--- config.mk ---
export PLATFORM = asap7
export DESIGN_NAME = shift_sched_flat
export DESIGN_NICKNAME = d
export VERILOG_FILES = /design/src/rtl/shift_sched_pkg.sv /design/src/rtl/shift_sched_if.sv /design/src/rtl/shift_sched_rr_arb2.sv /design/src/rtl/shift_sched.sv /design/src/flat_wrapper.sv
export SDC_FILE = /design/constraint.sdc
export NUM_CORES = 1
export LEC_CHECK = 0
export BUFFER_PORTS_ARGS = -buffer_cell BUFx4_ASAP7_75t_R
export CAP_MARGIN = 20
export CORE_AREA = 3 3 9.7 9.9
export CORNER = TC
export CTS_CLUSTER_DIAMETER = 50
export CTS_CLUSTER_SIZE = 10
export DETAILED_ROUTE_END_ITERATION = 6
export DIE_AREA = 0 0 12.7 12.9
export PLACE_DENSITY = 0.63
export SLEW_MARGIN = 25
export SYNTH_ARGS = -nofsm -noshare
export SYNTH_HDL_FRONTEND = slang
export SYNTH_SLANG_ARGS = --single-unit
--- constraint.sdc ---
# times in ps, capacitances in fF
create_clock -name clk -period 600 [get_ports clk]
set_input_delay 30 -clock clk [delete_from_list [all_inputs] [get_ports clk]]
set_output_delay 30 -clock clk [all_outputs]
set_load 1 [all_outputs]
--- src/rtl/shift_sched_pkg.sv ---
`default_nettype none
// ============================================================================
// Module   : shift_sched_pkg
// Brief    : Shared types and constants for the shifter scheduler.
// Revision : 1.0
// ============================================================================
package shift_sched_pkg;

  localparam int W_DEF  = 4;
  localparam int CW_DEF = 4;

  typedef enum logic [1:0] {
    ST_IDLE  = 2'd0,
    ST_SHIFT = 2'd1,
    ST_CAPT  = 2'd2
  } state_e;

  localparam logic OWN0 = 1'b0;
  localparam logic OWN1 = 1'b1;

endpackage : shift_sched_pkg
`default_nettype wire

--- src/rtl/shift_sched_if.sv ---
`default_nettype none
// ============================================================================
// Module   : shift_sched_if
// Brief    : Client-side request/grant/done bundle of the shifter scheduler.
// Revision : 1.0
// ============================================================================
interface shift_sched_if #(
  parameter int W  = 4,
  parameter int CW = 4
);

  logic          req0;
  logic          req1;
  logic [W-1:0]  data0;
  logic [W-1:0]  data1;
  logic [CW-1:0] cnt0;
  logic [CW-1:0] cnt1;
  logic          gnt0;
  logic          gnt1;
  logic          done0;
  logic          done1;
  logic [W-1:0]  res;

  modport master (
    output req0, req1, data0, data1, cnt0, cnt1,
    input  gnt0, gnt1, done0, done1, res
  );

  modport slave (
    input  req0, req1, data0, data1, cnt0, cnt1,
    output gnt0, gnt1, done0, done1, res
  );

endinterface : shift_sched_if
`default_nettype wire

--- src/rtl/shift_sched_rr_arb2.sv ---
`default_nettype none
// ============================================================================
// Module   : rr_arb2
// Brief    : Two-input arbiter; round-robin when SHIFT_SCHED_RR_EN is defined,
//            fixed priority to input 0 otherwise.
// Revision : 1.0
// ============================================================================
module rr_arb2
  import shift_sched_pkg::*;
(
  input  wire logic       clk,
  input  wire logic       rst,
  input  wire logic [1:0] req_i,
  input  wire logic       adv_i,
  output logic      [1:0] gnt_o
);

`ifdef SHIFT_SCHED_RR_EN
  logic ptr_q;
  logic ptr_d;

  // ptr_q names the client that wins a tie next.
  always_comb begin
    gnt_o = 2'b00;
    if (req_i == 2'b11) begin
      gnt_o = (ptr_q == OWN0) ? 2'b01 : 2'b10;
    end else begin
      gnt_o = req_i;
    end
    ptr_d = ptr_q;
    if (adv_i) begin
      ptr_d = gnt_o[0] ? OWN1 : OWN0;
    end
  end

  always_ff @(posedge clk or posedge rst) begin
    if (rst) begin
      ptr_q <= OWN0;
    end else begin
      ptr_q <= ptr_d;
    end
  end
`else
  logic w_unused;
  assign w_unused = &{1'b0, clk, rst, adv_i};

  always_comb begin
    gnt_o = 2'b00;
    if (req_i[0]) begin
      gnt_o = 2'b01;
    end else if (req_i[1]) begin
      gnt_o = 2'b10;
    end
  end
`endif

endmodule : rr_arb2
`default_nettype wire

--- src/rtl/shift_sched.sv ---
`default_nettype none
// ============================================================================
// Module   : shift_sched
// Brief    : Two-client scheduler/sequencer for the shared 4-bit shifter.
//            Arbitration mode selected by macro SHIFT_SCHED_RR_EN.
// Revision : 1.0
// ============================================================================
module shift_sched
  import shift_sched_pkg::*;
#(
  parameter int W  = W_DEF,
  parameter int CW = CW_DEF
) (
  input  wire logic         clk,
  input  wire logic         rst,
  shift_sched_if.slave      bus,
  output logic              busy_o,
  output logic [W-1:0]      si_o,
  output logic              shn_o,
  input  wire logic [W-1:0] so_i
);

  localparam logic [1:0] S_IDLE  = ST_IDLE;
  localparam logic [1:0] S_SHIFT = ST_SHIFT;
  localparam logic [1:0] S_CAPT  = ST_CAPT;

  logic [1:0]    state_q, state_d;
  logic [CW-1:0] cnt_q, cnt_d;
  logic          owner_q, owner_d;
  logic [W-1:0]  si_q, si_d;
  logic          shn_q, shn_d;
  logic [W-1:0]  res_q, res_d;
  logic [1:0]    gnt_q, gnt_d;
  logic [1:0]    done_q, done_d;
  logic [1:0]    win;
  logic          adv;

  rr_arb2 u_arb (
    .clk   (clk),
    .rst   (rst),
    .req_i ({bus.req1, bus.req0}),
    .adv_i (adv),
    .gnt_o (win)
  );

  always_comb begin
    state_d = state_q;
    cnt_d   = cnt_q;
    owner_d = owner_q;
    si_d    = si_q;
    shn_d   = shn_q;
    res_d   = res_q;
    gnt_d   = 2'b00;
    done_d  = 2'b00;
    adv     = 1'b0;
    case (state_q)
      S_IDLE: begin
        if (win != 2'b00) begin
          adv   = 1'b1;
          gnt_d = win;
          if (win[0]) begin
            owner_d = OWN0;
            si_d    = bus.data0;
            cnt_d   = bus.cnt0;
          end else begin
            owner_d = OWN1;
            si_d    = bus.data1;
            cnt_d   = bus.cnt1;
          end
          // A zero count skips SHIFT entirely.
          if (cnt_d != '0) begin
            state_d = S_SHIFT;
            shn_d   = 1'b1;
          end else begin
            state_d = S_CAPT;
            shn_d   = 1'b0;
          end
        end
      end
      S_SHIFT: begin
        cnt_d = cnt_q - CW'(1);
        if (cnt_q == CW'(1)) begin
          state_d = S_CAPT;
          shn_d   = 1'b0;
        end
      end
      S_CAPT: begin
        res_d   = so_i;
        done_d  = (owner_q == OWN1) ? 2'b10 : 2'b01;
        state_d = S_IDLE;
      end
      default: begin
        state_d = S_IDLE;
        shn_d   = 1'b0;
      end
    endcase
  end

  always_ff @(posedge clk or posedge rst) begin
    if (rst) begin
      state_q <= S_IDLE;
      cnt_q   <= '0;
      owner_q <= OWN0;
      si_q    <= '0;
      shn_q   <= 1'b0;
      res_q   <= '0;
      gnt_q   <= 2'b00;
      done_q  <= 2'b00;
    end else begin
      state_q <= state_d;
      cnt_q   <= cnt_d;
      owner_q <= owner_d;
      si_q    <= si_d;
      shn_q   <= shn_d;
      res_q   <= res_d;
      gnt_q   <= gnt_d;
      done_q  <= done_d;
    end
  end

  assign busy_o    = (state_q != S_IDLE);
  assign si_o      = si_q;
  assign shn_o     = shn_q;
  assign bus.gnt0  = gnt_q[0];
  assign bus.gnt1  = gnt_q[1];
  assign bus.done0 = done_q[0];
  assign bus.done1 = done_q[1];
  assign bus.res   = res_q;

endmodule : shift_sched
`default_nettype wire
--- src/flat_wrapper.sv ---
// flat-port wrapper written by rule: the top's interface ports become plain ports
module shift_sched_flat import shift_sched_pkg::*;
#(
  parameter int W  = W_DEF,
  parameter int CW = CW_DEF
)
  (clk, rst, busy_o, si_o, shn_o, so_i, bus_req0, bus_req1, bus_data0, bus_data1, bus_cnt0, bus_cnt1, bus_gnt0, bus_gnt1, bus_done0, bus_done1, bus_res);
  shift_sched_if #(.W(W), .CW(CW)) bus_i ();
  input  wire logic clk;
  input  wire logic rst;
  output logic busy_o;
  output logic [W-1:0] si_o;
  output logic shn_o;
  input  wire logic [W-1:0] so_i;
  input wire logic [$bits(bus_i.req0)-1:0] bus_req0;
  input wire logic [$bits(bus_i.req1)-1:0] bus_req1;
  input wire logic [$bits(bus_i.data0)-1:0] bus_data0;
  input wire logic [$bits(bus_i.data1)-1:0] bus_data1;
  input wire logic [$bits(bus_i.cnt0)-1:0] bus_cnt0;
  input wire logic [$bits(bus_i.cnt1)-1:0] bus_cnt1;
  output wire logic [$bits(bus_i.gnt0)-1:0] bus_gnt0;
  output wire logic [$bits(bus_i.gnt1)-1:0] bus_gnt1;
  output wire logic [$bits(bus_i.done0)-1:0] bus_done0;
  output wire logic [$bits(bus_i.done1)-1:0] bus_done1;
  output wire logic [$bits(bus_i.res)-1:0] bus_res;
  assign bus_i.req0 = bus_req0;
  assign bus_i.req1 = bus_req1;
  assign bus_i.data0 = bus_data0;
  assign bus_i.data1 = bus_data1;
  assign bus_i.cnt0 = bus_cnt0;
  assign bus_i.cnt1 = bus_cnt1;
  assign bus_gnt0 = bus_i.gnt0;
  assign bus_gnt1 = bus_i.gnt1;
  assign bus_done0 = bus_i.done0;
  assign bus_done1 = bus_i.done1;
  assign bus_res = bus_i.res;
  shift_sched #(.W(W), .CW(CW)) u_core (.clk(clk), .rst(rst), .bus(bus_i), .busy_o(busy_o), .si_o(si_o), .shn_o(shn_o), .so_i(so_i));
endmodule
--- asap7_excerpts/config.mk ---
# Some lines of asap7/config.mk
# A value set with ?= is a default, which the design's own settings replace.
export DONT_USE_CELLS          = *x1p*_ASAP7* *xp*_ASAP7*
export DONT_USE_CELLS          += SDF* ICG*
export IO_PLACER_H             ?= M4
export IO_PLACER_V             ?= M5
export PLACE_DENSITY ?= 0.60
export MIN_ROUTING_LAYER       ?= M2
export MIN_CLK_ROUTING_LAYER   ?= M4
export MAX_ROUTING_LAYER       ?= M7
--- asap7_excerpts/tech.lef ---
# Some lines of asap7/lef/asap7_tech_1x_201209.lef
LAYER M1
  TYPE ROUTING ;
  DIRECTION VERTICAL ;
  PITCH 0.036 ;
  WIDTH 0.018 ;
END M1
LAYER M2
  TYPE ROUTING ;
  DIRECTION HORIZONTAL ;
  WIDTH 0.018 ;
  PITCH 0.045 0.036 ;
END M2
LAYER M3
  TYPE ROUTING ;
  DIRECTION VERTICAL ;
  PITCH 0.036 ;
  WIDTH 0.018 ;
END M3
LAYER M4
  TYPE ROUTING ;
  DIRECTION HORIZONTAL ;
  PITCH 0.048 ;
  WIDTH 0.024 ;
END M4
LAYER M5
  TYPE ROUTING ;
  DIRECTION VERTICAL ;
  PITCH 0.048 ;
  WIDTH 0.024 ;
END M5
LAYER M6
  TYPE ROUTING ;
  DIRECTION HORIZONTAL ;
  PITCH 0.064 ;
  WIDTH 0.032 ;
END M6
LAYER M7
  TYPE ROUTING ;
  DIRECTION VERTICAL ;
  PITCH 0.064 ;
  WIDTH 0.032 ;
  TYPE ROUTING ;
  DIRECTION VERTICAL ;
END M7
# Some lines of asap7/lef/asap7sc7p5t_28_R_1x_220121a.lef
SITE asap7sc7p5t
  CLASS CORE ;
  SIZE 0.054 BY 0.270 ;
END asap7sc7p5t
--- asap7_excerpts/setRC.tcl ---
# Some lines of asap7/setRC.tcl
# Resistance in kohm and capacitance in fF, per um of wire. Final timing uses extracted values instead.
set_layer_rc -layer M2 -resistance 4.62311E-02 -capacitance 1.84542E-01
set_layer_rc -layer M3 -resistance 3.63251E-02 -capacitance 1.53955E-01
set_layer_rc -layer M4 -resistance 2.03083E-02 -capacitance 1.89434E-01
set_layer_rc -layer M5 -resistance 1.93005E-02 -capacitance 1.71593E-01
set_layer_rc -layer M6 -resistance 1.18619E-02 -capacitance 1.76146E-01
set_layer_rc -layer M7 -resistance 1.25311E-02 -capacitance 1.47030E-01
set_wire_rc -signal -resistance 3.23151E-02 -capacitance 1.73323E-01
set_wire_rc -clock -resistance 5.13971E-02 -capacitance 1.44549E-01
--- asap7_excerpts/cells.lib ---
/* Excerpt of the cell library that the flow read, with its values unchanged. Cells: for some kinds
   of gate, the type with the most total area after synthesis of the first run. Some cells of the
   worst setup path after synthesis of the first run are included. Some of that path's arcs have
   their delay table, with only the index points near the path's slews and loads. Where several
   tables fit an arc's edges, the slowest sets its delay; tables that set no delay on this path are
   left out. All files have the units and conditions of the first. Everything else is left out. */
/* asap7/lib/NLDM/asap7sc7p5t_AO_RVT_TT_nldm_211120.lib.gz */
library (asap7sc7p5t_AO_RVT_TT_nldm_211120) {
  delay_model : table_lookup;
  capacitive_load_unit (1,ff);
  leakage_power_unit : "1pW";
  time_unit : "1ps";
  voltage_unit : "1V";
  nom_temperature : 25;
  nom_voltage : 0.7;
  operating_conditions (PVT_0P7V_25C) {
    process : 1;
    temperature : 25;
    voltage : 0.7;
  }
  lu_table_template (delay_template_7x7_x1) {
    variable_1 : input_net_transition;
    variable_2 : total_output_net_capacitance;
  }
  cell (AO21x1_ASAP7_75t_R) {
    area : 0.08748;
    leakage_power () {
      value : 121.333;
    }
    pin (Y) {
      direction : output;
      function : "(A1 * A2) + (B)";
    }
    pin (A1) {
      direction : input;
      capacitance : 0.556025;
    }
    pin (A2) {
      direction : input;
      capacitance : 0.57002;
    }
    pin (B) {
      direction : input;
      capacitance : 0.570737;
    }
  }
  cell (AOI21x1_ASAP7_75t_R) {
    area : 0.11664;
    pin (Y) {
      direction : output;
      function : "(!A1 * !B) + (!A2 * !B)";
      timing () {
        related_pin : "B";
        timing_sense : negative_unate;
        timing_type : combinational;
        when : "(A1 * !A2)";
        cell_rise (delay_template_7x7_x1) {
          index_1 ("10, 20");
          index_2 ("0.36, 0.72, 1.44");
          values ( \
            "10.3047, 11.7541, 14.7002", \
            "13.0771, 14.8806, 17.9231" \
          );
        }
      }
    }
    pin (A1) {
      direction : input;
      capacitance : 1.11252;
    }
    pin (A2) {
      direction : input;
      capacitance : 0.963289;
    }
    pin (B) {
      direction : input;
      capacitance : 1.13437;
    }
  }
}
/* asap7/lib/NLDM/asap7sc7p5t_INVBUF_RVT_TT_nldm_220122.lib.gz */
library (asap7sc7p5t_INVBUF_RVT_TT_nldm_211120) {
  lu_table_template (delay_template_7x7_x1) {
    variable_1 : input_net_transition;
    variable_2 : total_output_net_capacitance;
  }
  cell (BUFx3_ASAP7_75t_R) {
    area : 0.08748;
    pin (Y) {
      direction : output;
      function : "A";
      timing () {
        related_pin : "A";
        timing_sense : positive_unate;
        timing_type : combinational;
        cell_fall (delay_template_7x7_x1) {
          index_1 ("20, 40");
          index_2 ("2.88, 5.76, 11.52, 23.04");
          values ( \
            "24.2364, 27.9728, 34.4761, 47.1618", \
            "30.5576, 34.4179, 41.1153, 53.6814" \
          );
        }
      }
    }
    pin (A) {
      direction : input;
      capacitance : 0.62959;
    }
  }
  cell (INVx1_ASAP7_75t_R) {
    area : 0.04374;
    leakage_power () {
      value : 51.1588;
    }
    pin (Y) {
      direction : output;
      function : "!A";
    }
    pin (A) {
      direction : input;
      capacitance : 0.619928;
    }
  }
}
/* asap7/lib/NLDM/asap7sc7p5t_OA_RVT_TT_nldm_211120.lib.gz */
library (asap7sc7p5t_OA_RVT_TT_nldm_211120) {
  lu_table_template (delay_template_7x7_x1) {
    variable_1 : input_net_transition;
    variable_2 : total_output_net_capacitance;
  }
  cell (OA211x2_ASAP7_75t_R) {
    area : 0.11664;
    pin (Y) {
      direction : output;
      function : "(A1 * B * C) + (A2 * B * C)";
      timing () {
        related_pin : "B";
        timing_sense : positive_unate;
        timing_type : combinational;
        when : "(A1 * A2 * C)";
        cell_fall (delay_template_7x7_x1) {
          index_1 ("10, 20");
          index_2 ("1.44, 2.88");
          values ( \
            "36.8354, 40.8781", \
            "40.1358, 44.159" \
          );
        }
      }
    }
    pin (A1) {
      direction : input;
      capacitance : 0.488092;
    }
    pin (A2) {
      direction : input;
      capacitance : 0.516908;
    }
    pin (B) {
      direction : input;
      capacitance : 0.393812;
    }
    pin (C) {
      direction : input;
      capacitance : 0.404454;
    }
  }
}
/* asap7/lib/NLDM/asap7sc7p5t_SEQ_RVT_TT_nldm_220123.lib */
library (asap7sc7p5t_SEQ_RVT_TT_nldm_220123) {
  lu_table_template (delay_template_7x7) {
    variable_1 : input_net_transition;
    variable_2 : total_output_net_capacitance;
  }
  cell (DFFASRHQNx1_ASAP7_75t_R) {
    area : 0.37908;
    leakage_power () {
      value : 288.555;
    }
    pin (QN) {
      direction : output;
      function : "IQN";
      timing () {
        related_pin : "CLK";
        timing_sense : non_unate;
        timing_type : rising_edge;
        cell_fall (delay_template_7x7) {
          index_1 ("5, 10");
          index_2 ("0.72, 1.44, 2.88");
          values ( \
            "52.3163, 58.133, 67.2161", \
            "54.0278, 59.8579, 68.9454" \
          );
        }
      }
    }
    pin (CLK) {
      direction : input;
      capacitance : 0.462899;
    }
    pin (D) {
      direction : input;
      capacitance : 0.561679;
    }
    pin (RESETN) {
      direction : input;
      capacitance : 0.73979;
    }
    pin (SETN) {
      direction : input;
      capacitance : 1.07945;
    }
    ff (IQN,IQNN) {
      clear : "!SETN";
      clocked_on : "CLK";
      next_state : "!D";
      preset : "!RESETN";
    }
  }
}
/* asap7/lib/NLDM/asap7sc7p5t_SIMPLE_RVT_TT_nldm_211120.lib.gz */
library (asap7sc7p5t_SIMPLE_RVT_TT_nldm_211120) {
  lu_table_template (delay_template_7x7_x1) {
    variable_1 : input_net_transition;
    variable_2 : total_output_net_capacitance;
  }
  cell (AND2x2_ASAP7_75t_R) {
    area : 0.08748;
    pin (Y) {
      direction : output;
      function : "(A * B)";
      timing () {
        related_pin : "A";
        timing_sense : positive_unate;
        timing_type : combinational;
        cell_fall (delay_template_7x7_x1) {
          index_1 ("10, 20");
          index_2 ("1.44, 2.88");
          values ( \
            "21.725, 24.9537", \
            "25.4196, 28.5315" \
          );
        }
      }
    }
    pin (A) {
      direction : input;
      capacitance : 0.483326;
    }
    pin (B) {
      direction : input;
      capacitance : 0.526322;
    }
  }
  cell (NAND2x1_ASAP7_75t_R) {
    area : 0.08748;
    leakage_power () {
      value : 91.2355;
    }
    pin (Y) {
      direction : output;
      function : "(!A) + (!B)";
    }
    pin (A) {
      direction : input;
      capacitance : 0.990183;
    }
    pin (B) {
      direction : input;
      capacitance : 0.990331;
    }
  }
}
==> Word-level counts from Yosys, hierarchy flattened <==
Cells that the tools add are included.
{ "word_totals": {"regBits": 20, "input_bits": 24, "output_inout_bits": 14, "wordCells": 45} }
{ "classes": {"add_sub_neg": 1, "eq_ne": 5, "n_mux": 21, "n_bitwise": 1, "n_reduce_logical": 9} }
{ "op_table": {"columns": ["op", "n"], "rows": [
  ["4-bit 2-to-1 mux", 5],
  ["2-bit 2-to-1 mux", 9],
  ["4-bit case mux with 2 select lines", 1],
  ["2-bit AND reduction", 3],
  ["2-bit nonzero test", 3],
  ["4-bit by 1-bit == test with 1-bit output, second input constant", 1],
  ["1-bit 2-to-1 mux", 4],
  ["2-bit by 1-bit inequality test with 1-bit output, second input constant", 2],
  ["2-bit case mux with 2 select lines", 1],
  ["4-bit nonzero test", 1],
  ["4-bit by 1-bit subtractor with 4-bit output, second input constant", 1],
  ["1-bit case mux with 3 select lines", 1],
  ["3-bit AND reduction", 1],
  ["2-bit by 1-bit == test with 1-bit output, second input constant", 1],
  ["2-bit == test, second input constant", 1],
  ["2-bit logical NOT", 1],
  ["1-bit NOT", 1]
]} }

==> Depth between registers and ports, before layout <==
Gate-level depths: netlist of the first run.
{ "depth": {"depth_word": 9, "depth_mapped": 6, "ltp_nobuf": 4} }

==> Modules after synthesis <==
From an unflattened synthesis of the first run, not the netlist that was laid out.
{ "unflattened": {"hier_cells": 126, "hier_area_um2": 16.927} }
{ "by_module_without_submodules": {"columns": ["mod", "instances", "cells_per_inst", "area_each_um2", "seq_area_each_um2"], "rows": [
  ["shift_sched", 1, 123, 16.650, 7.582],
  ["rr_arb2", 1, 3, 0.277, 0.000]
]} }

==> Least setup slack after synthesis of the first run <==
OpenSTA, ideal clock, no wires.
{ "synth_timing": {"path_type": "register -> register", "startpoint": "register u_core.state_q[1]", "endpoint": "register u_core.si_q[0] (netlist: u_core.si_o[0])", "setup_ps": 24.3, "arrival_time_ps": 178.9, "required_ps": 575.7, "slack_ps": 396.8, "path_stages_with_launch": 6, "path_buffers": 1, "synth_period_minus_slack_ps": 203.2, "cell_sequence": "DFFASRHQNx1 BUFx3 AND2x2 AND2x2 OA211x2 AOI21x1"} }
{ "synth_via": {"elab_chain_cells": 2} }
{ "synth_rtl": {"columns": ["item", "line_no", "text"], "rows": [
  ["start: declaration", "shift_sched.sv:27", "logic [1:0] state_q, state_d;"],
  ["start signal: assignment", "shift_sched.sv:110", "state_q <= state_d;"],
  ["2-bit logical NOT", "shift_sched.sv:56", "case (state_q)"],
  ["2-bit AND reduction (no source line)", null, null],
  ["end signal: assignment", "shift_sched.sv:113", "si_q <= si_d;"],
  ["end: declaration", "shift_sched.sv:30", "logic [W-1:0] si_q, si_d;"]
]} }
No other way between the ends.
A chain may end at the register's enable or synchronous reset.

==> Final worst setup path of the first run <==
{ "layout_timing": {"startpoint": "register u_core.state_q[0]", "endpoint": "output port busy_o"} }
{ "layout_via": {"elab_chain_cells": 1} }
{ "layout_rtl": {"columns": ["item", "line_no", "text"], "rows": [
  ["2-bit nonzero test", "shift_sched.sv:121", "assign busy_o = (state_q != S_IDLE);"],
  ["end: declaration", "flat_wrapper.sv:11", "output logic busy_o;"]
]} }
No other way between the ends.

==> Cells and area after synthesis of the first run, for the excerpt's cell types <==
{ "synth_cell_usage": {"columns": ["cell_type", "n", "area_um2"], "rows": [
  ["DFFASRHQNx1", 20, 7.582],
  ["INVx1", 31, 1.356],
  ["AO21x1", 10, 0.875],
  ["NAND2x1", 10, 0.875],
  ["AND2x2", 9, 0.787],
  ["OA211x2", 6, 0.700],
  ["AOI21x1", 5, 0.583],
  ["BUFx3", 2, 0.175],
  ["other types (16)", 33, 3.499],
  ["all cells", 126, 16.432]
]} }

==> Slew, load and delay along the worst setup path after synthesis of the first run <==
OpenSTA, ideal clock, no wires.
{ "synth_path_start": {"path_type": "register -> register", "launch_clk_at_ps": 0.0} }
{ "synth_arcs": {"columns": ["cell_type", "pins", "edge_in_out", "input_slew_ps", "fanout", "output_load_fF", "arc_delay_ps"], "rows": [
  ["DFFASRHQNx1", "CLK to QN", "rise to fall", 0.0, 1, 0.63, 49.9],
  ["BUFx3", "A to Y", "fall to fall", 20.4, 9, 6.22, 28.6],
  ["AND2x2", "B to Y", "fall to fall", 18.6, 4, 2.58, 26.3],
  ["AND2x2", "A to Y", "fall to fall", 14.5, 5, 2.14, 24.9],
  ["OA211x2", "B to Y", "fall to fall", 12.3, 1, 1.13, 36.7],
  ["AOI21x1", "B to Y", "fall to rise", 14.5, 1, 0.56, 12.5]
]} }
{ "synth_capture": {"arrival_time_ps": 178.9, "required_ps": 575.7, "slack_ps": 396.8} }

==> results of run 1 <==
## state kept, by name, summed over array words and instances, names as in the netlist
signal	count
u_core.done_q	2
u_core.shn_o	1
u_core.owner_q	1
u_core.gnt_q	2
u_core.cnt_q	4
u_core.bus.res	4
u_core.state_q	2
u_core.si_o	4
## worst max-delay path: cells and delay by family (launching register included)
kind	cells	cell delay [ps]
simple gates	1	47
buf+inv	2	34
flops	1	106
## power breakdown
group | internal [W] | total, W | switching, W
Combinational | 0.0000610 | 0.000107 | 0.0000456
Sequential | 0.0000643 | 0.0000823 | 0.0000179
Clock | 0.00000524 | 0.0000164 | 0.0000112
## cell usage in the layout (no fill, tap or decap)
master / instances
AO21x1_ASAP7_75t_R: 10
OR2x6_ASAP7_75t_R: 1
OAI21x1_ASAP7_75t_R: 1
TIEHIx1_ASAP7_75t_R: 20
AO32x1_ASAP7_75t_R: 2
INVx1_ASAP7_75t_R: 31
NOR3x1_ASAP7_75t_R: 1
NOR2x1_ASAP7_75t_R: 1
AND4x1_ASAP7_75t_R: 1
AOI21x1_ASAP7_75t_R: 5
AOI211x1_ASAP7_75t_R: 2
AND2x2_ASAP7_75t_R: 9
OR2x2_ASAP7_75t_R: 1
DFFASRHQNx1_ASAP7_75t_R: 20
OA211x2_ASAP7_75t_R: 6
OR4x1_ASAP7_75t_R: 2
BUFx2_ASAP7_75t_R: 3
OR5x1_ASAP7_75t_R: 2
OA21x2_ASAP7_75t_R: 6
NAND2x1_ASAP7_75t_R: 10
BUFx4_ASAP7_75t_R: 37
OR3x1_ASAP7_75t_R: 1
AND3x1_ASAP7_75t_R: 9
## kinds of logic (layout without fill, tap and decap cells)
kind of cell,Yosys count,after routing,share of synthesized area [%]
compound gates,32,32,21.12
buf+inv,35,71,10.65
flops,20,20,46.14
other cells,1,20,0.2662
simple gates,38,38,21.83
## stage by stage
stage | utilization (%) | instances | setup slack (ps)
final | 51.73 | 229 | 335.9
after global routing | 51.73 | 229 | 327.0
after CTS | 51.73 | 229 | 334.0
after detailed placement | 51.22 | 226 | 343.0
after global placement | 51.22 | 226 | 346.0
after floorplan | - | 145 | 396.8
## layer usage
metal	part of all wire, %	up-vias	track usage, %
M7	0	-	0
M5	10	0	2.050
M6	0	0	0
M1	-	499	-
M2	36	657	5.778
M4	12	21	1.865
M3	41	52	4.924
## final timing paths
path                       cells past startpoint         startpoint  slack (ps)               end
max                                            3  u_core.state_q[0]         336            busy_o
max in group asynchronous                      2                rst         540    u_core.si_o[3]
min                                            2           bus_req1           6   u_core.gnt_q[1]
min reg2reg                                    1     u_core.si_o[0]          56    u_core.si_o[0]
min in group asynchronous                      2                rst          28  u_core.done_q[1]
max reg2reg                                    4  u_core.state_q[0]         342   u_core.cnt_q[1]
## cell type report
| class | instances | area (um^2) |
|---|---|---|
| fill | 257 | 20.78 |
| sequential | 20 | 7.582 |
| multi-input combinational | 70 | 7.057 |
| timing repair buffer | 37 | 3.776 |
| tap | 48 | 1.400 |
| inverter | 31 | 1.356 |
| tie | 20 | 0.8748 |
| clock buffer | 3 | 0.2187 |
==> implementation parameters, run 1 <==
Parameter                              Value

Status
  Run status ... finished clean

Drt
  DRC violations left ... 0
  Wire length on M3 ... 163 um
  Detailed-router iteration count before antenna repair ... 2
  DR vias ... 1229
  Ratio of routed vias to standard cells ... 5.367
  Starting DRT DRC Count ... 35
  Total wire length ... 394 um
  Detailed-routed wire length on M4 ... ~47 um
  Wire length on M2 ... ~140 um
  Wire length per cell ... about 1.7 um
  Routed Antenna Nets ... 0

STA
  Worst-margin pin slew ... 170.3 ps
  Endpoints failing setup ... 0
  Worst rel slew slack ... between 40% and 50%
  Period Utilization, post-route ... about 44%
  Hold Vio Cnt, Final ... 0
  RSZ-0062 raised after global routing ... no
  Final worst hold slack ... 5.725 ps
  F_max ... 3.787 GHz
  Max-slew violation count ... 0
  Setup TNS ... 0 ps
  Time the worst path needs with I/O delays and setup ... ~260 ps
  Worst-case clock skew ... 3.886 ps

Synthesis
  Post-synth cell types ... 24
  Proportion of synthesized chip area in sequential cells ... between 40% and 50%
  Area leader, netlist ... DFFASRHQNx1_ASAP7_75t_R
  Share of Yosys cell area claimed by the top area cell type ... a little under half
  Seq cells post-synth ... 20
  Synthesis warning total ... 1
  Commonest cells post-synth ... INVx1_ASAP7_75t_R (31), DFFASRHQNx1_ASAP7_75t_R (20), AO21x1_ASAP7_75t_R (10), NAND2x1_ASAP7_75t_R (10)
  Largest cells by area after synthesis ... DFFASRHQNx1_ASAP7_75t_R (46%), INVx1_ASAP7_75t_R (8.3%), AO21x1_ASAP7_75t_R (5.3%)
  Post-synthesis instance total ... about 130
  Top flip-flop cell by instance count after synthesis ... DFFASRHQNx1_ASAP7_75t_R
  Share of flip-flops with an asynchronous set or reset after synthesis ... 100.0%
  Syn avg cell area ... roughly 0.13 um^2
  Count leader, synth ... INVx1_ASAP7_75t_R
  Netlist area before placement ... around 16 um^2

Placed design
  Final weighted congestion in routability-driven placement ... approximately 0.49
  Cell Area, Placed ... 22.05 um^2
  Port buffer count ... 37
  Detailed placement HPWL ... 345.3 um

Clock tree
  Post-CTS Repair Setup Buffers ... 0
  Number of hold buffers added after CTS ... 0
  Sink count of the clock tree ... 20
  Root buf cell ... BUFx2_ASAP7_75t_R
  TritonCTS Buffers ... 3
  CTS-repair resized insts ... 0
  Clock latency at the later pin of the worst-skew pair ... approximately 45 ps
  Longest Clk Path Bufs ... 2
  Clock-pin slew of the registers on the worst-case setup and hold paths ... roughly 32 ps
  TritonCTS clock tree ... built
  Number of H-tree levels ... 1

Critical path
  Type of the setup path with the least slack ... register to primary output
  Cell with the biggest individual delay on the critical path ... DFFASRHQNx1_ASAP7_75t_R
  Critical path peak fanout ... 16
  Delay contributed by the slowest stage of the critical path ... around 110 ps
  Startpoint type of the worst setup path ... register
  Chain of cells forming the critical path ... AND2x2, INVx1, BUFx4
  Crit path arrival time ... about 230 ps
  CP required ... 570 ps
  Critical path endpoint category ... primary output

Hold path
  Hold/Removal Path Class ... primary input to register

Floorplanning
  Die Outline Area ... roughly 160 um^2
  Horizontal die dimension ... 12.70 um
  Starting utilization of the core area ... between 30% and 40%
  Row Count ... 24
  Die boundary height ... roughly 13 um
  Number of top-level design ports ... 38
  Floorplan core area ... 43.04 um^2

Pwr
  Highest ir drop seen on vdd ... about 0.0016 V
  Total power of the final layout ... slightly above 0.0002 W
  Ratio of total power to cell area ... between 9000 and 10000 mW/mm^2
  Leakage ... around 15 nW

Final layout
  Area growth from synthesis to layout ... 35.49%
  Final #Nets ... roughly 210
  Antenna Cells ... 0
  Final design instance area without fill ... about 22 um^2
  Proportion of layout cells with a drive suffix above 1 ... 34.81%

Flow run
  Max-cap check violation count ... 0

Global routing
  Total global-route track usage ... under 10%
  Number of global-route vias before repair ... 1157
  Wire length of the first global-routing pass ... 609 um
  Total congestion overflow ... 0
  Pin count of the biggest net entering global routing ... 21
Power figures use the tool's default switching activity.
==> run 2, diff against run 1 <==
Settings changed: PLACE_DENSITY 0.63 to 0.65.
Clock period 600 ps to 240 ps, I/O delays scaled along.
==> implementation parameters, run 2 (synthesized netlist as in run 1, its figures left out) <==
Parameter                              Value

Status
  Run status ... finished clean

Clock tree
  Clock-pin slew of the registers on the worst-case setup and hold paths ... approximately 34 ps
  TritonCTS Buffers ... 3
  TritonCTS clock tree ... built
  Clock latency at the later pin of the worst-skew pair ... approximately 47 ps
  Sink count of the clock tree ... 20
  Root buf cell ... BUFx2_ASAP7_75t_R
  Number of H-tree levels ... 1
  Longest Clk Path Bufs ... 2

Drt
  Starting DRT DRC Count ... 17
  Total wire length ... 405 um
  Ratio of routed vias to standard cells ... 5.282
  Routed Antenna Nets ... 0
  DRC violations left ... 0
  Detailed-router iteration count before antenna repair ... 2
  Wire length per cell ... roughly 1.7 um
  DR vias ... 1273

Critical path
  Register-to-register setup slack ... between 20 and 30 ps
  Worst setup path endpoint ... u_core.cnt_q[1]
  Buffering stage count on the worst path with inverters included ... 1
  Top Family by Delay on Critical Path ... flip-flops
  Worst reg-to-reg path cell count ... 4
  Critical path peak fanout ... 6
  Delay contributed by the slowest stage of the critical path ... about 80 ps
  Chain of cells forming the critical path ... INVx1, OAI21x1, AND2x2, OR4x1
  Stages on the worst setup path ... 4
  CP required ... approximately 280 ps
  Cell with the biggest individual delay on the critical path ... DFFASRHQNx1_ASAP7_75t_R
  Startpoint type of the worst setup path ... register
  Beginning of the worst register-to-register path ... u_core.state_q[0]
  Critical path endpoint category ... register
  Launching instance or port of the critical path ... u_core.state_q[0]
  Crit path arrival time ... between 200 and 300 ps
  Type of the setup path with the least slack ... register to register
  Worst reg2reg endpoint ... u_core.cnt_q[1]

Global routing
  Total global-route track usage ... roughly 3%
  Wire length of the first global-routing pass ... about 640 um
  Pin count of the biggest net entering global routing ... 21
  Total congestion overflow ... 0
  Number of global-route vias before repair ... around 1300

STA
  Hold Vio Cnt, Final ... 0
  Worst-case clock skew ... just over 4 ps
  Worst-margin pin slew ... between 150 and 200 ps
  F_max ... about 4.7 GHz
  Time the worst path needs with I/O delays and setup ... 215.0 ps
  Max-slew violation count ... 0
  Setup TNS ... 0 ps
  Worst rel slew slack ... between 40% and 50%
  RSZ-0062 raised after global routing ... no
  Period Utilization, post-route ... between 80% and 90%
  Endpoints failing setup ... 0

Floorplanning
  Starting utilization of the core area ... between 30% and 40%
  Floorplan core area ... ~43 um^2
  Number of top-level design ports ... 38
  Row Count ... 24
  Horizontal die dimension ... 12.70 um
  Die Outline Area ... between 150 and 200 um^2
  Die boundary height ... roughly 13 um

Final layout
  Proportion of layout cells with a drive suffix above 1 ... about two fifths
  Antenna Cells ... 0
  Final #Nets ... 218
  Highest-count cells in the layout ignoring fill and taps ... BUFx4_ASAP7_75t_R (37), INVx1_ASAP7_75t_R (31), DFFASRHQNx1_ASAP7_75t_R (20), TIEHIx1_ASAP7_75t_R (20)
  Leading cell type in the layout, fill and taps excluded ... BUFx4_ASAP7_75t_R
  Finished Layout Cells ... 241
  Area growth from synthesis to layout ... 41.88%
  Final cell utilization of the core ... a little over half
  Fill cells ... between 200 and 250

Placed design
  Final weighted congestion in routability-driven placement ... around 0.50
  # placed instances ... 231
  Detailed placement HPWL ... 353.9 um
  Port buffer count ... 37

Pwr
  Total power of the final layout ... about 0.00055 W
  Highest ir drop seen on vdd ... 0.004293 V
  Ratio of total power to cell area ... 23400 mW/mm^2
  Leakage ... between 15 and 20 nW

Hold path
  Hold/Removal Path Class ... primary input to register

Flow run
  Max-cap check violation count ... 0
[run 2: changes by cell type in the layout (fill, tap and decap cells not counted)]
cell,delta
BUFx8_ASAP7_75t_R,+1
BUFx3_ASAP7_75t_R,+5
BUFx2_ASAP7_75t_R,+6
[run 2: worst register-to-register path: cells and delay by family, from the launching register on]
kind	cells	stage delay (ps)
AO/OA/AOI/OAI	1	31
flip-flops	1	80
AND/OR/NAND/NOR	2	66
buffers and inverters	1	35
[run 2: worst min path at each step]
stage | from | end | slack (ps) | cells past startpoint
2_1_floorplan | bus_req1 | u_core.gnt_q[1] | 14 | 1
3_3_place_gp | bus_req1 | u_core.gnt_q[1] | 44 | 2
3_5_place_dp | bus_req1 | u_core.gnt_q[1] | 44 | 2
4_1_cts | bus_req1 | u_core.gnt_q[1] | 3 | 3
5_1_grt | bus_req1 | u_core.gnt_q[1] | 0.9 | 3
6_report | bus_req1 | u_core.gnt_q[1] | 3 | 3
[run 2: metal layers]
metal / global-route usage (%) / up-vias / wire length (um)
M2: 5.379 / 669 / 136
M4: 1.961 / 22 / 51
M6: 0 / 0 / 0
M7: 0 / - / 0
M3: 5.607 / 60 / 176
M1: - / 522 / -
M5: 2.297 / 0 / 41
[run 2: per-stage QoR]
stage / worst slack (ps) / cell area (um^2) / hold WS, ps
detailed placement: 29.95 / 22.48 / 43.65
CTS: 26.12 / 23.31 / 2.560
global placement: 34.35 / 22.48 / 43.99
global route: 18.65 / 23.31 / 0.9005
finish: 25.04 / 23.31 / 3.062
floorplan: 36.80 / 17.26 / 14.34
[run 2: layout make-up]
| type | count | area, um^2 | share of cell area (%) |
|---|---|---|---|
| sequential | 20 | 7.582 | 32.52 |
| multi-input combinational | 70 | 7.057 | 30.27 |
| timing repair buffer | 48 | 4.651 | 19.95 |
| tap | 48 | 1.400 | 6.004 |
| inverter | 31 | 1.356 | 5.816 |
| tie | 20 | 0.8748 | 3.752 |
| clock buffer | 4 | 0.3937 | 1.689 |
[run 2: power by group]
part	internal (W)	switching (W)
logic	0.000165	0.000133
registers	0.000161	0.0000298
clock network	0.0000269	0.0000298
[run 2: timing repair]
item | 4_1_cts | 5_1_grt
resized for setup | 0 | 0
setup buffers | 0 | 0
hold buffers | 6 | 0
endpoints found under the hold margin | 6 | 0
==> run 3, diff against run 2 <==
Settings changed: BUFFER_PORTS_ARGS -buffer_cell BUFx4_ASAP7_75t_R to -buffer_cell BUFx2_ASAP7_75t_R.
==> implementation parameters, run 3 (synthesized netlist as in run 1, its figures left out) <==
Parameter                              Value

Status
  Run status ... finished clean

Critical path
  Critical path peak fanout ... 6
  Crit path arrival time ... approximately 260 ps
  Startpoint type of the worst setup path ... register
  Delay contributed by the slowest stage of the critical path ... a little under 80 ps
  Cell with the biggest individual delay on the critical path ... DFFASRHQNx1_ASAP7_75t_R
  Register-to-register setup slack ... about 13 ps
  Most prevalent standard cell on the critical path ... AND2x2_ASAP7_75t_R
  Chain of cells forming the critical path ... AND2x2, AND2x2, OA211x2, BUFx2, AOI21x1
  Top Family by Delay on Critical Path ... flip-flops
  Critical path endpoint category ... register
  CP required ... 272 ps
  Buffering stage count on the worst path with inverters included ... 1
  Type of the setup path with the least slack ... register to register

STA
  Period Utilization, post-route ... between 90 and 100%
  Worst-margin pin slew ... around 170 ps
  Worst rel slew slack ... 46.01%
  Setup TNS ... 0 ps
  Max-slew violation count ... 0
  RSZ-0062 raised after global routing ... no
  Endpoints failing setup ... 0
  F_max ... 4.400 GHz
  Time the worst path needs with I/O delays and setup ... approximately 230 ps
  Hold Vio Cnt, Final ... 0
  Worst-case clock skew ... ~3.6 ps

Final layout
  Sequential cell area in the final layout ... 7.582 um^2
  Proportion of layout cells with a drive suffix above 1 ... 42.72%
  Final design instance area without fill ... between 20 and 25 um^2
  Final #Nets ... around 230
  Antenna Cells ... 0
  Highest-count cells in the layout ignoring fill and taps ... BUFx2_ASAP7_75t_R (59), INVx1_ASAP7_75t_R (31), DFFASRHQNx1_ASAP7_75t_R (20), TIEHIx1_ASAP7_75t_R (20)
  Multi-input gate area in the final layout ... between 7 and 8 um^2
  Fill cells ... approximately 250
  Finished Layout Cells ... about 250
  Area growth from synthesis to layout ... 41.08%
  Leading cell type in the layout, fill and taps excluded ... BUFx2_ASAP7_75t_R

Floorplanning
  Floorplan core area ... around 43 um^2
  Number of top-level design ports ... 38
  Die Outline Area ... 163.8 um^2
  Die boundary height ... 12.90 um
  Row Count ... 24
  Starting utilization of the core area ... a little under two fifths
  Horizontal die dimension ... around 13 um

Pwr
  Leakage ... between 15 and 20 nW
  Proportion of power drawn by combinational gates ... a little over half
  Net load switching power ... around 0.00019 W
  Clk pwr share ... about a tenth
  Pint ... ~0.00034 W
  Total power of the final layout ... 0.0005301 W
  Seq pwr share ... a little over a third
  Switching Share ... a little over a third
  Highest ir drop seen on vdd ... between 0.004 and 0.005 V
  Ratio of total power to cell area ... roughly 23000 mW/mm^2

Placed design
  # placed instances ... 231
  Cell Area, Placed ... 21.40 um^2
  Port buffer count ... 37
  Final weighted congestion in routability-driven placement ... a little under 0.5
  Detailed placement HPWL ... approximately 340 um

Global routing
  Number of global-route vias before repair ... roughly 1300
  Total global-route track usage ... 2.975%
  Pin count of the biggest net entering global routing ... 21
  Total congestion overflow ... 0
  Wire length of the first global-routing pass ... between 600 and 700 um

Clock tree
  Clock latency at the later pin of the worst-skew pair ... between 40 and 50 ps
  Number of H-tree levels ... 1
  Sink count of the clock tree ... 20
  Clock-pin slew of the registers on the worst-case setup and hold paths ... 34 ps
  TritonCTS clock tree ... built
  CTS-repair resized insts ... 0
  Root buf cell ... BUFx2_ASAP7_75t_R
  Post-CTS Repair Setup Buffers ... 0
  Longest Clk Path Bufs ... 2
  TritonCTS Buffers ... 3

Hold path
  Hold/Removal Path Class ... primary input to asynchronous set/reset pin

Drt
  DRC violations left ... 0
  Routed Antenna Nets ... 0
  Starting DRT DRC Count ... 52
  Detailed-router iteration count before antenna repair ... 2
  Ratio of routed vias to standard cells ... ~5.2
  Wire length on M3 ... ~180 um
  DR vias ... 1329
  Top Layer Used ... M5
  Detailed-routed wire length on M4 ... 55 um
  Total wire length ... slightly above 400 um
  Wire length on M2 ... 134 um
  Wire length per cell ... around 1.6 um

Flow run
  Max-cap check violation count ... 0
-- run 3: cell types whose count changed in the layout (fill, tap and decap cells not counted), sizes merged --
cell  change
BUF      +13
-- run 3: final timing paths --
path / start / endpoint / cells past startpoint
worst max-delay path: u_core.state_q[0] / u_core.si_o[2] / 5
worst min-delay path: rst / u_core.done_q[1] / 2
worst max register to register: u_core.state_q[0] / u_core.si_o[2] / 5
worst min register to register: u_core.si_o[1] / u_core.si_o[1] / 1
max in group asynchronous: rst / u_core.si_o[3] / 2
min in group clk: bus_req0 / u_core.gnt_q[0] / 3
-- run 3: power by group through the flow --
stage	logic [W]	clock network [W]	registers, W
after floorplan	0.000204	0	0.000194
after global placement	0.000276	0	0.000193
after detailed placement	0.000279	0	0.000194
after CTS	0.000289	0.0000583	0.000190
after global routing	0.000302	0.0000614	0.000193
final	0.000284	0.0000564	0.000190
-- run 3: layer usage --
| layer | track usage [%] | vias up |
|---|---|---|
| M5 | 2.198 | 0 |
| M6 | 0 | 0 |
| M2 | 5.211 | 702 |
| M4 | 2.009 | 21 |
| M1 | - | 548 |
| M7 | 0 | - |
| M3 | 5.349 | 58 |
-- run 3: per-stage QoR --
stage	setup WS [ps]	hold slack, ps	util (%)
2_1_floorplan	36.80	14.34	-
3_3_place_gp	34.11	37.47	49.73
3_5_place_dp	28.55	37.51	49.73
4_1_cts	13.56	2.611	53.86
5_1_grt	4.426	3.424	53.86
6_report	12.71	1.649	53.86
-- run 3: worst reg2reg max path: cells and delay by family (launching register included) --
family,cells,stage delay (ps)
buf+inv,1,21
flops,1,80
compound gates,2,49
simple gates,2,63
-- run 3: repair_timing --
item / CTS / global route
hold endpoints to repair: 10 / 0
endpoints found under the setup margin: 0 / 0
hold buffers: 19 / 0
-- run 3: final cells by class --
| cell class | instances | share of cell area (%) |
|---|---|---|
| Sequential cell | 20 | 32.70 |
| Multi-Input combinational cell | 70 | 30.44 |
| Timing Repair Buffer | 61 | 19.50 |
| Tap cell | 48 | 6.038 |
| Inverter | 31 | 5.849 |
| Tie cell | 20 | 3.774 |
| Clock buffer | 4 | 1.698 |
